$ cat src/rtl/rr_arbiter_8.sv
// rr_arbiter_8 -- eight-way round-robin arbiter for one shared datapath port.
// The grant is registered as a one-hot vector plus its 3-bit index. The owner
// keeps the grant until it drops its request. Fairness comes from a rotating
// priority pointer that moves only when a grant is released.
// Optional feature: define RR_ARB_TIMEOUT_EN to force a release after HOLD_MAX
// consecutive grant cycles. That build also produces a one-cycle timeout pulse.
// HOLD_MAX is unused while RR_ARB_TIMEOUT_EN is undefined.
module rr_arbiter_8 #(
  parameter int HOLD_MAX = 16
) (
  input  logic       clk,
  input  logic       rst,
  input  logic [7:0] req,
  output logic [7:0] gnt,
  output logic [2:0] gnt_idx,
  output logic       gnt_valid,
  output logic       timeout
);

  // HOLD_MAX must fit the 8-bit hold counter and be nonzero
  if (HOLD_MAX < 1 || HOLD_MAX > 255) begin : g_bad_hold_max
    $error("rr_arbiter_8: HOLD_MAX out of range 1..255");
  end

  typedef enum logic {
    IDLE,
    GRANT
  } state_t;

  state_t     state;
  state_t     state_nxt;
  logic [2:0] ptr;
  logic [2:0] ptr_nxt;
  logic [7:0] gnt_q;
  logic [7:0] gnt_nxt;
  logic [2:0] idx_q;
  logic [2:0] idx_nxt;

  logic       owner_req;
  logic       release_now;
  logic [2:0] scan_start;
  logic [7:0] cand_mask;
  logic [3:0] win;

`ifdef RR_ARB_TIMEOUT_EN
  localparam logic [7:0] HOLD_LIM = 8'(HOLD_MAX);
  logic [7:0] hold_cnt;
  logic [7:0] hold_cnt_nxt;
  logic       timeout_q;
  logic       timeout_nxt;
  logic       forced;
`endif

  // Returns {found, index} of the first set mask bit scanning start, start+1, ... mod 8.
  // The loop runs from the farthest offset down to the nearest one.
  // The last hit written is therefore the nearest one to start.
  function automatic logic [3:0] pick(input logic [7:0] mask, input logic [2:0] start);
    logic [2:0] idx;
    logic [3:0] res;
    res = 4'b0000;
    for (int k = 7; k >= 0; k--) begin
      idx = start + k[2:0];
      if (mask[idx]) begin
        res = {1'b1, idx};
      end
    end
    return res;
  endfunction

  // State register: holds the FSM state, the pointer, the registered grant and the timeout bookkeeping
  always_ff @(posedge clk) begin
    if (rst) begin
      state     <= IDLE;
      ptr       <= 3'd0;
      gnt_q     <= 8'd0;
      idx_q     <= 3'd0;
`ifdef RR_ARB_TIMEOUT_EN
      hold_cnt  <= 8'd0;
      timeout_q <= 1'b0;
`endif
    end else begin
      state     <= state_nxt;
      ptr       <= ptr_nxt;
      gnt_q     <= gnt_nxt;
      idx_q     <= idx_nxt;
`ifdef RR_ARB_TIMEOUT_EN
      hold_cnt  <= hold_cnt_nxt;
      timeout_q <= timeout_nxt;
`endif
    end
  end

  // Next-state logic: arbitrate from IDLE, or hold / release / re-arbitrate in GRANT
  always_comb begin
    state_nxt   = state;
    ptr_nxt     = ptr;
    gnt_nxt     = gnt_q;
    idx_nxt     = idx_q;
    owner_req   = req[idx_q];
    release_now = 1'b0;
    scan_start  = ptr;
    cand_mask   = 8'd0;
    win         = 4'b0000;
`ifdef RR_ARB_TIMEOUT_EN
    hold_cnt_nxt = hold_cnt;
    timeout_nxt  = 1'b0;
    forced       = 1'b0;
`endif

    case (state)
      IDLE: begin
        scan_start = ptr;
        cand_mask  = req;
        win        = pick(cand_mask, scan_start);
        if (win[3]) begin
          state_nxt = GRANT;
          gnt_nxt   = 8'b0000_0001 << win[2:0];
          idx_nxt   = win[2:0];
`ifdef RR_ARB_TIMEOUT_EN
          hold_cnt_nxt = 8'd1;
`endif
        end
      end

      GRANT: begin
        release_now = !owner_req;
`ifdef RR_ARB_TIMEOUT_EN
        forced      = owner_req && (hold_cnt >= HOLD_LIM);
        release_now = release_now || forced;
`endif
        if (release_now) begin
          scan_start = idx_q + 3'd1;
          ptr_nxt    = scan_start;
          cand_mask  = req & ~gnt_q;
`ifdef RR_ARB_TIMEOUT_EN
          // A forced release lets the old owner compete again
          if (forced) begin
            cand_mask = req;
          end
          timeout_nxt = forced;
`endif
          win = pick(cand_mask, scan_start);
          if (win[3]) begin
            state_nxt = GRANT;
            gnt_nxt   = 8'b0000_0001 << win[2:0];
            idx_nxt   = win[2:0];
`ifdef RR_ARB_TIMEOUT_EN
            hold_cnt_nxt = 8'd1;
`endif
          end else begin
            state_nxt = IDLE;
            gnt_nxt   = 8'd0;
            idx_nxt   = 3'd0;
`ifdef RR_ARB_TIMEOUT_EN
            hold_cnt_nxt = 8'd0;
`endif
          end
        end else begin
`ifdef RR_ARB_TIMEOUT_EN
          hold_cnt_nxt = hold_cnt + 8'd1;
`endif
        end
      end

      default: begin
        state_nxt = IDLE;
        gnt_nxt   = 8'd0;
        idx_nxt   = 3'd0;
      end
    endcase
  end

  // Output logic: outputs come only from registers, so there is no path from req to any output
  always_comb begin
    gnt       = gnt_q;
    gnt_idx   = idx_q;
    gnt_valid = |gnt_q;
`ifdef RR_ARB_TIMEOUT_EN
    timeout   = timeout_q;
`else
    timeout   = 1'b0;
`endif
  end

  // The grant must be one-hot or zero, and the index must agree with it
  always_ff @(posedge clk) begin
    if (!rst) begin
      assert ($onehot0(gnt_q))
        else $error("rr_arbiter_8: grant not one-hot");
      assert (gnt_q == 8'd0 || gnt_q == (8'b0000_0001 << idx_q))
        else $error("rr_arbiter_8: grant and index disagree");
    end
  end

endmodule

$ cat config.mk
export PLATFORM = ihp-sg13g2
export DESIGN_NAME = rr_arbiter_8
export DESIGN_NICKNAME = d
export VERILOG_FILES = /design/src/rtl/rr_arbiter_8.sv
export SDC_FILE = /design/constraint.sdc
export NUM_CORES = 1
export LEC_CHECK = 0
export BUFFER_PORTS_ARGS = -buffer_cell sg13g2_buf_2
export CAP_MARGIN = 20
export CORE_UTILIZATION = 60
export CTS_CLUSTER_SIZE = 8
export DETAILED_ROUTE_END_ITERATION = 10
export PLACE_DENSITY = 0.76
export SYNTH_ARGS = -nofsm -noshare
export SYNTH_HDL_FRONTEND = slang
export SYNTH_SLANG_ARGS = --single-unit
$ cat constraint.sdc
create_clock -name clk -period 2.4 [get_ports clk]
set_input_delay 0.6 -clock clk [delete_from_list [all_inputs] [get_ports clk]]
set_output_delay 0.6 -clock clk [all_outputs]
set_load 0.01 [all_outputs]
After elaboration in Yosys (flattened, before gate mapping)
Index checks and enable logic that the tools add are counted.
{"block": "word_totals", "ff_bits": 15, "input_bits": 10, "output_inout_bits": 13}
{"block": "classes", "addsub": 15, "n_lt_le_gt_ge": 17, "n_eq_ne": 2, "n_shift": 2, "n_mux": 65, "n_bitwise": 4, "n_reduce_logical": 3}
{"operator": "4-bit two-way mux", "n": 19}
{"operator": "3-bit by 4-bit < comparator with 1-bit output, second input constant", "n": 17}
{"operator": "1-bit binary-select mux with 3-bit select", "n": 17}
{"operator": "3-bit adder, second input constant", "n": 8}
{"operator": "8-bit two-way mux", "n": 3}
{"operator": "1-bit two-way mux", "n": 20}
{"operator": "8-bit case mux with 2 select lines", "n": 1}
{"operator": "1-bit by 3-bit left shift with 8-bit output, first input constant", "n": 2}
{"operator": "3-bit by 2-bit adder with 3-bit output, second input constant", "n": 4}
{"operator": "3-bit by 1-bit adder with 3-bit output, second input constant", "n": 3}
{"operator": "3-bit two-way mux", "n": 3}
{"operator": "8-bit bitwise AND", "n": 1}
{"operator": "8-bit inverter", "n": 1}
{"operator": "8-bit OR reduction", "n": 1}
{"operator": "3-bit case mux with 2 select lines", "n": 1}
{"operator": "2-bit != test, second input constant", "n": 2}
{"operator": "2-bit AND reduction", "n": 2}
{"operator": "1-bit inverter", "n": 2}
{"operator": "1-bit case mux with 2 select lines", "n": 1}

Longest topological paths before layout
Gate-level depths: netlist of the first run.
{"block": "depth", "word_depth": 18, "mapped_depth": 13, "depth_no_buf": 9}

Least setup slack after synthesis of the first run
OpenSTA, ideal clock, no wires.
{"block": "synth_path", "kind": "input to register", "from": "input req[2]", "to": "register gnt_q[0], in the netlist gnt[0]", "setup_time_ps": 127, "arrival_time_ps": 1749, "required_time_ps": 2273, "setup_slack_ps": 524, "stages": 10, "path_cell_list": "buf_8 > nor2b_2 > mux4_1 > mux2_1 > inv_2 > a221oi_1 > mux2_2 > nand3_1 > or2_1 > o21ai_1"}
{"block": "synth_between", "elab_chain_len": 17, "word_cells_on_any_way": 63, "cone_classes": "eq/ne: 2; shift: 2; mux: 57; bitwise: 1; reduce/logical: 1"}
{"element": "start: declaration", "line": "13", "source": "input logic [7:0] req,"}
{"element": "8-bit bitwise AND", "line": "134", "source": "cand_mask = req & ~gnt_q;"}
{"element": "1-bit binary-select mux with 3-bit select", "line": "63", "source": "if (mask[idx]) begin"}
{"element": "1-bit two-way mux (implied by the code)", "line": "63"}
{"element": "4-bit two-way mux (8 in series)", "line": "63"}
{"element": "4-bit two-way mux", "line": "131", "source": "if (release_now) begin"}
{"element": "4-bit two-way mux", "line": "110", "source": "case (state)"}
{"element": "1-bit by 3-bit left shift with 8-bit output", "line": "145", "source": "gnt_nxt = 8'b0000_0001 << win[2:0];"}
{"element": "8-bit two-way mux", "line": "143", "source": "if (win[3]) begin"}
{"element": "8-bit two-way mux", "line": "131"}
{"element": "8-bit case mux with 2 select lines", "line": "110"}
{"element": "end signal: assignment", "line": "84", "source": "gnt_q <= gnt_nxt;"}
{"element": "end: declaration", "line": "34", "source": "logic [7:0] gnt_q;"}
Parallel ways exist; a longest one is shown, timed or not. The select of a mux whose other input is x is not followed.
A chain may end at the register's enable or synchronous reset.

Worst setup path after layout of the first run
{"block": "layout_path", "from": "input req[5]", "to": "register gnt_q[7], in the netlist gnt[7]"}
The elaborated chain is that of the path after synthesis.

==> qor_table.md, run 1 <==
| Metric | Reported | Unit |
| --- | --- | --- |
| Run status | finished clean | - |
| Highest attainable clock frequency | 448.6 | MHz |
| # IOs | 23 | - |
| Total via count after detailed routing | 3278 | - |
| Hold violation total from the final report | 0 | - |
| Final Core Density | 0.6507 | - |
| Count of buffering cells on the critical path with inverters included | 2 | - |
| Number of nets in the final layout | 470 | - |
| Latest clock arrival within the worst-skew pair | 0.18 | ns |
| Post-CTS setup buffers | 0 | - |
| Setup repair after global routing missed its margin | false | - |
| Power per cell area | 482.5 | nW/µm² |
| Wire length the detailed router placed on Metal2 | 5.617 | mm |
| Worst Path Max Fanout | 8 | - |
| Fraction of power consumed by sequential logic | 0.193 | - |
| Highest layer used for signal routing | Metal5 | - |
| Worst Setup Slack post-DPL | 0.06906 | ns |
| Wire length of the first global-routing pass | 20.23 | mm |
| Pre-antenna DRT Iters | 4 | - |
| Required time at the worst-slack endpoint | 2.44 | ns |
| Leakage power summed over all cells | 211.7 | nW |
| Die width | 130.7 | µm |
| Root cell of the clock tree | buf_4 | - |
| Number of violations reported at the end of detailed-routing iteration 0 | 239 | - |
| Most used flip-flop cell after synthesis | dfrbpq_1 | - |
| Hold WC Path Type | register to register | - |
| Sequential fraction of the synthesis area | 0.1337 | - |
| Fill cell count | 475 | - |
| Core ar. | 8622 | µm² |
| Time the final worst path needs with I/O delays and setup | 2.229 | ns |
| Worst Skew | 0.006463 | ns |
| Most frequent standard cell in the layout excluding fill and tap cells | buf_1 | - |
| Vias in the first global route | 3276 | - |
| Combinational Power Share | 0.756 | - |
| Metal3 routed wirelength | 6.252 | mm |
| Hold-fix buffers at CTS | 0 | - |
| Category of the most critical setup path | primary input to register | - |
| Clock sinks | 15 | - |
| Cell internal power dissipation | 1.447 | mW |
| Number of flip-flops and latches in the synthesized netlist | 15 | - |
| Cell with the biggest individual delay on the critical path | nor2b_1 | - |
| Switch Pwr | 1.259 | mW |
| DRC errors left | 0 | - |
| Series of cell instances along the critical path | buf_2 > nor2b_1 > a22oi_1 > a21o_1 > nand3_1 > nor3_1 > a221oi_1 > a21oi_1 > nand2b_2 > buf_1 > o21ai_1 | - |
| Pin count of the biggest net entering global routing | 9 | - |
| Crit. End Element | register | - |
| Count of max-cap constraint violations | 0 | - |
| Setup TNS after final layout | 0 | ns |
| Final weighted congestion in routability-driven placement | 0.5515 | - |
| Number of antenna diodes | 0 | - |
| Leftover overflow at the end of global routing | 0 | - |
| Share of layout cells above drive strength 1 | 0.1089 | - |
| Max transition margin | 0.8606 | - |
| Post-CTS Resized | 0 | - |
| Number of H-tree levels | 2 | - |
| Die Y | 130.7 | µm |
| Mean post-synth cell area | 13.60 | µm² |
| Post-detailed-placement half-perimeter wirelength | 10.29 | mm |
| Total global routing track utilization | 0.1007 | - |
| TritonCTS clock tree | built | - |
| TritonCTS buffer count | 5 | - |
| Clock Pin Slew Worst Setup and Hold Paths | 0.04 | ns |
| Max-slew violation count | 0 | - |
| Warnings from Yosys | 1 | - |
| Slew at the pin closest to its max-slew limit | 0.3495 | ns |
| Number of tap cells added at floorplan | 0 | - |
| Syn Inst Count | 404 | - |
| Max incr delay on CP | 0.32 | ns |
| Synth cell types | 41 | - |
| Total die area | 17080 | µm² |
| Cell Rows | 24 | - |
| Data arrival time of the worst path | 2.27 | ns |
| Number of input and output port buffers inserted | 21 | - |
| Routed Antenna Nets | 0 | - |
| Number of standard cells in the final layout excluding fillers | 459 | - |
| Worst setup SP type | primary input | - |
| Commonest cells after routing, fill and taps aside | buf_1 (50), o21ai_1 (38), a21oi_1 (34), buf_2 (27), nor2_1 (24) | - |
| Final total power | 2.707 | mW |
| Wire per inst | 27.45 | µm |
| Placed instance count | 453 | - |
| Pins over their fanout limit | 0 | - |
| Final worst-path setup slack | 0.1707 | ns |
| Via-per-instance ratio | 7.142 | - |
| Post-Syn Area | 5496 | µm² |
| Net Sw Frac | 0.4652 | - |
| Routed length on Metal4 | 675 | µm |
| CP delay by family, top | compound AO/OA/AOI/OAI gates | - |
| VDD IR max | 0.009023 | V |
| Starting density of the core | 0.6374 | - |
| Post-route fraction of the period consumed by the critical path | 0.9289 | - |
| Area Growth Syn to Fin | 2.080 | % |
| Routed Wire Length | 12.60 | mm |
| Count of endpoints failing setup in the final report | 0 | - |
| Antenna violations before repair | 0 | - |
| Buffers from clock root to sink, at most | 2 | - |
| Part of the power in the clock network | 0.052 | - |
-- final cells by class --
type                            instances  area [µm²]  share of cell area
Multi-Input combinational cell        330        3986              0.7105
Sequential cell                        15       734.8              0.1310
Timing Repair Buffer                   77       607.8              0.1083
Tie cell                               16       116.1             0.02070
Inverter                               15       87.09             0.01552
Clock buffer                            5       72.58             0.01294
Clock inverter                          1       5.443           0.0009702
-- registers in the layout, indices dropped and copies added, names as in the netlist --
signal,flops
gnt,8
gnt_idx,3
ptr,3
state,1
-- tightest hold or removal path, delay by kind of cell (launching register included) --
| family | cells | cell delay, ns |
|---|---|---|
| AND/OR/NAND/NOR | 1 | 0.05 |
| AO/OA/AOI/OAI | 1 | 0.05 |
| flip-flops | 1 | 0.21 |
-- routing by layer --
metal / vias to the layer above / global-route usage
Metal5: - / 0
Metal4: 5 / 0.001909
Metal3: 133 / 0.1753
Metal2: 1544 / 0.2321
Metal1: 1596 / -
-- Yosys cell counts (4+ instances only) --
cell      number  area [µm²]
mux2_1        22       399.2
mux2_2         4       79.83
nor2b_1       19       172.4
nor2_1        24       174.2
nand2b_1      20       181.4
nor2b_2        4       50.80
inv_1         12       65.32
or3_1          6       76.20
a221oi_1      10       145.2
mux4_1        20       762.0
nor4_1         8       87.09
a21o_1         9       114.3
nand4_1        4       43.55
a21oi_1       34       308.4
nor3_1        20       181.4
dfrbpq_1      15       734.8
buf_2         14       127.0
a22oi_1       17       184.4
or2_1         14       127.0
buf_8         11       259.5
buf_4         12       174.2
o21ai_1       38       344.7
nand2_1       23       166.9
nand3_1       10       90.72
and2_1         8       72.58
-- through the flow --
step / hold WS, ns / cell area, µm²
floorplan: 0.3550 / 5597
global placement: 0.3402 / 5532
detailed placement: 0.3482 / 5532
CTS: 0.3602 / 5610
global route: 0.3773 / 5610
finish: 0.3523 / 5610
-- power groups by stage --
| stage | clock [mW] | sequential [mW] | combinational, mW |
|---|---|---|---|
| after floorplan | 0 | 0.496 | 1.72 |
| after global placement | 0 | 0.525 | 1.96 |
| after detailed placement | 0 | 0.527 | 1.98 |
| after CTS | 0.140 | 0.523 | 2.00 |
| after global routing | 0.148 | 0.535 | 2.20 |
| final | 0.140 | 0.522 | 2.04 |
-- path summary, 6_finish.rpt --
kind               from         end  slack [ns]  cells after the start
max              req[5]      gnt[7]        0.17                     11
min reg2reg  gnt_idx[2]  gnt_idx[2]        0.35                      2
max reg2reg      ptr[1]      gnt[1]        0.29                     11
min          gnt_idx[2]  gnt_idx[2]        0.35                      2
-- kinds of logic (layout without fill, tap and decap cells) --
family / count (synthesis) / after routing / synth area share
AO/OA/AOI/OAI: 110 / 110 / 0.2049
buffers and inverters: 57 / 98 / 0.1383
multiplexers: 46 / 46 / 0.2258
flip-flops: 15 / 15 / 0.1337
AND/OR/NAND/NOR: 170 / 170 / 0.2840
other: 2 / 16 / 0.002641
XOR/XNOR: 4 / 4 / 0.01057
Power figures use the tool's default switching activity.
==> run 2, diff against run 1 <==
Settings changed: ABC_AREA from default to 1, PLACE_DENSITY 0.76 to 0.78.
==> run 2 against run 1 <==
  * Highest routed layer unchanged
  * Fmax is 5.7% higher
  * Via count shrank 17%
  * Critical endpoint is now gnt_idx[1]
  * Critical path type is now register to register
  * Area after synthesis down 27%
==> qor_table.md, run 2 <==
| Metric | Reported | Unit |
| --- | --- | --- |
| Area Growth Syn to Fin | 8.857 | % |
| Core ar. | 6439 | µm² |
| Pin count of the biggest net entering global routing | 9 | - |
| DRC errors left | 0 | - |
| Total die area | 13640 | µm² |
| Number of input and output port buffers inserted | 21 | - |
| Number of standard cells in the final layout excluding fillers | 457 | - |
| Post-CTS Resized | 0 | - |
| Syn Inst Count | 412 | - |
| Endpoint with the worst hold slack | gnt[1] | - |
| Sequential fraction of the synthesis area | 0.1830 | - |
| Max-slew violation count | 0 | - |
| Via-per-instance ratio | 5.989 | - |
| Compound-cell area share of the yosys netlist | 0.1374 | - |
| Fill cell count | 397 | - |
| Cell Rows | 21 | - |
| Most numerous cell in the Yosys netlist | nand2_1 | - |
| Highest attainable clock frequency | 474.0 | MHz |
| Buffers from clock root to sink, at most | 2 | - |
| Critical R2R Launch | ptr[1] | - |
| Total global routing track utilization | 0.08929 | - |
| Main combinational cell family by area after synthesis | simple AND/OR/NAND/NOR gates | - |
| Category of the most critical setup path | register to register | - |
| Cell with the biggest individual delay on the critical path | dfrbpq_1 | - |
| Count of endpoints failing setup in the final report | 0 | - |
| Setup repair after global routing missed its margin | false | - |
| Commonest cells after routing, fill and taps aside | nand2_1 (116), nand3_1 (62), nor2_1 (53), inv_1 (47), a21oi_1 (30) | - |
| Largest cells by area after synthesis | nand2_1 (21%), dfrbpq_1 (18%), nand3_1 (14%) | - |
| Endpoint of the lowest-slack register-to-register path | gnt_idx[1] | - |
| Number of nets in the final layout | 468 | - |
| Wire per inst | 19.01 | µm |
| Worst Hold Slack | 0.3678 | ns |
| Starting density of the core | 0.6236 | - |
| Wire length of the first global-routing pass | 14.44 | mm |
| Post-detailed-placement half-perimeter wirelength | 7.269 | mm |
| Total via count after detailed routing | 2737 | - |
| Area fraction of the dominant cell type after synthesis | 0.2097 | - |
| Hold path start | gnt[1] | - |
| Hold violation total from the final report | 0 | - |
| Post-CTS setup buffers | 0 | - |
| Multiplexer share of the synthesized area | 0 | - |
| Placed instance count | 451 | - |
| Worst setup SP type | register | - |
| Setup slack of the most critical reg-to-reg path | 0.29 | ns |
| Number of violations reported at the end of detailed-routing iteration 0 | 174 | - |
| Max transition margin | 0.8074 | - |
| Number of flip-flops and latches in the synthesized netlist | 15 | - |
| Number of antenna diodes | 0 | - |
| Routed Antenna Nets | 0 | - |
| Post-Syn Area | 4015 | µm² |
| Latest clock arrival within the worst-skew pair | 0.18 | ns |
| Antenna violations before repair | 0 | - |
| Share of layout cells above drive strength 1 | 0.07659 | - |
| Crit. End Element | register | - |
| Count of max-cap constraint violations | 0 | - |
| Worst Skew | 0.002736 | ns |
| Final weighted congestion in routability-driven placement | 0.5038 | - |
| Most frequent cell on the critical path | nand2_1 | - |
| Clock sinks | 15 | - |
| Most used flip-flop cell after synthesis | dfrbpq_1 | - |
| Slew at the pin closest to its max-slew limit | 0.4829 | ns |
| Number of flip-flops in the largest register | 8 | - |
| Hold WC Path Type | register to register | - |
| Number of H-tree levels | 2 | - |
| Most frequent standard cell in the layout excluding fill and tap cells | nand2_1 | - |
| Depth of the most critical reg-to-reg path | 13 | - |
| Series of cell instances along the critical path | buf_1 > xnor2_1 > nand2_1 > nand3_1 > nand2_1 > nor2_1 > nand2_1 > nor4_2 > o21ai_1 > buf_8 > inv_1 > a21oi_1 > a21oi_1 | - |
| Pins over their fanout limit | 0 | - |
| Area share of xor/xnor cells in the synthesized design | 0.03615 | - |
| Synth top cells by count | nand2_1 (116), nand3_1 (62), nor2_1 (53) | - |
| # IOs | 23 | - |
| Pre-antenna DRT Iters | 4 | - |
| Clock Pin Slew Worst Setup and Hold Paths | 0.04 | ns |
| Cell taking the most area after synthesis | nand2_1 | - |
| TritonCTS clock tree | built | - |
| Root cell of the clock tree | buf_4 | - |
| TritonCTS buffer count | 5 | - |
| Run status | finished clean | - |
| Time the final worst path needs with I/O delays and setup | 2.110 | ns |
| Warnings from Yosys | 1 | - |
| Number of tap cells added at floorplan | 0 | - |
| Routed Wire Length | 8.688 | mm |
| Cells on Worst Hold Path | 2 | - |
| Worst Path Max Fanout | 8 | - |
| Data arrival time of the worst path | 2.16 | ns |
| Synth cell types | 30 | - |
| Mean post-synth cell area | 9.746 | µm² |
| Hold-fix buffers at CTS | 0 | - |
| Post-route fraction of the period consumed by the critical path | 0.8790 | - |
| Fraction of the mapped netlist area in simple logic gates | 0.5350 | - |
| Leftover overflow at the end of global routing | 0 | - |
| Required time at the worst-slack endpoint | 2.45 | ns |
| Setup TNS after final layout | 0 | ns |
| Max incr delay on CP | 0.29 | ns |
| Die Y | 116.8 | µm |
| Vias in the first global route | 2606 | - |
| Die width | 116.8 | µm |
## run 2: cell count changes after synthesis, sizes merged, moves of 15 or more
cell    change
mux4       -20
nor2       +29
nand2      +94
nand3      +52
inv        +31
nand2b     -16
mux2       -26
a22oi      -15
buf        -29
nor3       -16
## run 2: worst max-delay path: cells and delay by family, from the launching register on
kind            cells  cell delay [ns]
flops               1             0.29
buf+inv             3             0.36
compound gates      3             0.40
xor+xnor            1             0.27
simple gates        6             0.65
## run 2: final cells by class
type	instances	area (µm²)	area share
flip-flops and latches	15	734.8	0.1681
tie cells	16	116.1	0.02657
multi-input cells	336	2845	0.6509
repair buffers	38	346.6	0.07929
clock inverters	1	5.443	0.001245
clock buffers	5	72.58	0.01660
inverters	46	250.4	0.05729
## run 2: per-stage QoR
step / setup WS (ns) / area (µm²) / utilization
global placement: 0.2790 / 4293 / 0.6667
finish: 0.2903 / 4371 / 0.6788
CTS: 0.3368 / 4371 / 0.6788
detailed placement: 0.2275 / 4293 / 0.6667
floorplan: 0.6936 / 4117 / -
global route: 0.09990 / 4371 / 0.6788
## run 2: cell families after synthesis
logic type	count (synthesis)
xor gates and xnor gates	10
DFF	15
AOI/OAI and AO/OA	60
buffers and inverters	59
other	2
and+or+nand+nor	266
## run 2: worst max path at each step
stage / from / end / slack (ns) / cells after the start
after floorplan: req[0] / gnt[0] / 0.69 / 19
after CTS: ptr[1] / gnt_idx[1] / 0.34 / 13
final: ptr[1] / gnt_idx[1] / 0.29 / 13
after global placement: req[1] / gnt[4] / 0.28 / 14
after detailed placement: req[1] / gnt[4] / 0.23 / 14
after global routing: ptr[1] / gnt_idx[1] / 0.1 / 13
## run 2: routing by layer
metal,share of wire,global-route usage,routed length (µm)
Metal4,0.072,0.003140,625
Metal2,0.46,0.2219,4021
Metal3,0.46,0.1427,4028
Metal5,0.0014,0,12
Power of run 2 is not shown: default switching activity piles up to over one toggle a cycle in this logic, so the estimate is an artifact.
==> run 3, diff against run 2 <==
Settings changed: GPL_TIMING_DRIVEN from default to 0, REMOVE_ABC_BUFFERS from default to 1.
==> run 3 against run 2 <==
  * Sequential share of layout area shrank 0.19 points
  * Final area is 1.1% higher
  * Cell count rose by 2.4%
  * Sequential cell count stayed put
  * Fmax shrank 5.4%
  * Non-clock buffer count up 11
==> qor_table.md, run 3 (synthesis gave the netlist of run 2 again) <==
| Metric | Reported | Unit |
| --- | --- | --- |
| Time the final worst path needs with I/O delays and setup | 2.231 | ns |
| Share of layout cells above drive strength 1 | 0.07265 | - |
| Most frequent standard cell in the layout excluding fill and tap cells | nand2_1 | - |
| Highest attainable clock frequency | 448.2 | MHz |
| Pins over their fanout limit | 0 | - |
| Depth of the most critical reg-to-reg path | 17 | - |
| Cell Rows | 21 | - |
| Starting density of the core | 0.6236 | - |
| Core ar. | 6439 | µm² |
| Crit. End Element | register | - |
| Non-Filler Cell Area, Final | 4420 | µm² |
| Critical R2R Launch | gnt_idx[1] | - |
| Slew at the pin closest to its max-slew limit | 0.3027 | ns |
| Hold-fix buffers at CTS | 0 | - |
| Required time at the worst-slack endpoint | 2.46 | ns |
| Number of input and output port buffers inserted | 21 | - |
| TritonCTS clock tree | built | - |
| Root cell of the clock tree | buf_4 | - |
| Count of max-cap constraint violations | 0 | - |
| Clock Pin Slew Worst Setup and Hold Paths | 0.04 | ns |
| Setup TNS after final layout | 0 | ns |
| Antenna violations before repair | 0 | - |
| Wire length of the first global-routing pass | 14.10 | mm |
| Run status | finished clean | - |
| Number of H-tree levels | 2 | - |
| Total die area | 13640 | µm² |
| Hold path start | gnt[0] | - |
| Routed Antenna Nets | 0 | - |
| Data arrival time of the worst path | 2.29 | ns |
| Commonest cells after routing, fill and taps aside | nand2_1 (116), nand3_1 (62), nor2_1 (53), inv_1 (47), a21oi_1 (30) | - |
| Max-slew violation count | 0 | - |
| Number of nets in the final layout | 479 | - |
| Pin count of the biggest net entering global routing | 9 | - |
| Post-route fraction of the period consumed by the critical path | 0.9296 | - |
| Vias in the first global route | 2526 | - |
| Leftover overflow at the end of global routing | 0 | - |
| Hold violation total from the final report | 0 | - |
| Worst setup SP type | register | - |
| Final worst-path setup slack | 0.1690 | ns |
| CP startpoint | gnt_idx[1] | - |
| Routed Wire Length | 8.800 | mm |
| Buffers from clock root to sink, at most | 2 | - |
| DRC errors left | 0 | - |
| Setup slack of the most critical reg-to-reg path | 0.17 | ns |
| Post-CTS setup buffers | 0 | - |
| Total global routing track utilization | 0.08646 | - |
| Number of antenna diodes | 0 | - |
| Worst Hold Slack | 0.3790 | ns |
| Number of tap cells added at floorplan | 0 | - |
| Worst Path Max Fanout | 8 | - |
| Die width | 116.8 | µm |
| Endpoint with the worst hold slack | gnt[0] | - |
| Total placed instance area | 4289 | µm² |
| # IOs | 23 | - |
| Clock sinks | 15 | - |
| Worst Setup Slack post-DPL | 0.2006 | ns |
| Area Growth Syn to Fin | 10.08 | % |
| Final weighted congestion in routability-driven placement | 0.4838 | - |
| Post-detailed-placement half-perimeter wirelength | 7.220 | mm |
| Cells on Worst Hold Path | 2 | - |
| Hold WC Path Type | register to register | - |
| Pre-antenna DRT Iters | 4 | - |
| Via-per-instance ratio | 5.829 | - |
| Endpoint of the lowest-slack register-to-register path | gnt[6] | - |
| TritonCTS buffer count | 5 | - |
| Wire per inst | 18.80 | µm |
| Worst Skew | 0.002438 | ns |
| Number of violations reported at the end of detailed-routing iteration 0 | 163 | - |
| Die Y | 116.8 | µm |
| Latest clock arrival within the worst-skew pair | 0.18 | ns |
| Max transition margin | 0.8793 | - |
| Number of flip-flops in the largest register | 8 | - |
| Category of the most critical setup path | register to register | - |
| Total via count after detailed routing | 2728 | - |
| Post-CTS Resized | 0 | - |
| Count of endpoints failing setup in the final report | 0 | - |
-- run 3: changes by cell type in the layout (fill, tap and decap cells not counted) --
cell   change
buf_2      +1
buf_1     +12
buf_8      -2
-- run 3: worst max path at each step --
stage	endpoint	cells past startpoint
global placement	gnt[4]	13
floorplan	gnt[0]	12
global route	gnt[7]	17
detailed placement	gnt[5]	15
CTS	gnt[5]	15
finish	gnt[6]	17
-- run 3: layout make-up --
class | count | area [µm²]
multi-input combinational | 336 | 2845
clock buffer | 5 | 72.58
timing repair buffer | 49 | 395.5
clock inverter | 1 | 5.443
tie | 16 | 116.1
sequential | 15 | 734.8
fill | 397 | 2019
inverter | 46 | 250.4
-- run 3: metal layers --
metal / GRT usage / wire, µm / part of all wire
Metal5: 0 / 0 / 0
Metal4: 0 / 528 / 0.060
Metal3: 0.1443 / 4080 / 0.46
Metal2: 0.2097 / 4191 / 0.48
-- run 3: critical path, stage by stage (launching register included) --
cell	delay, ns
dfrbpq_1	0.18
buf_1	0.19
xnor2_1	0.13
buf_1	0.17
buf_1	0.20
nand3_1	0.11
o21ai_1	0.14
o21ai_1	0.18
buf_1	0.10
a21oi_1	0.08
nand2_1	0.08
nand2_1	0.04
nand2_1	0.05
nand2_1	0.06
nand2_2	0.12
nor3_1	0.13
nor2_1	0.07
nor2_1	0.05
-- run 3: stage by stage --
step                std cells    util
finish                    468  0.6864
global route              468  0.6864
CTS                       461  0.6782
global placement          434  0.6424
floorplan                 413       -
detailed placement        455  0.6661
Power of run 3 is left out for the same reason.
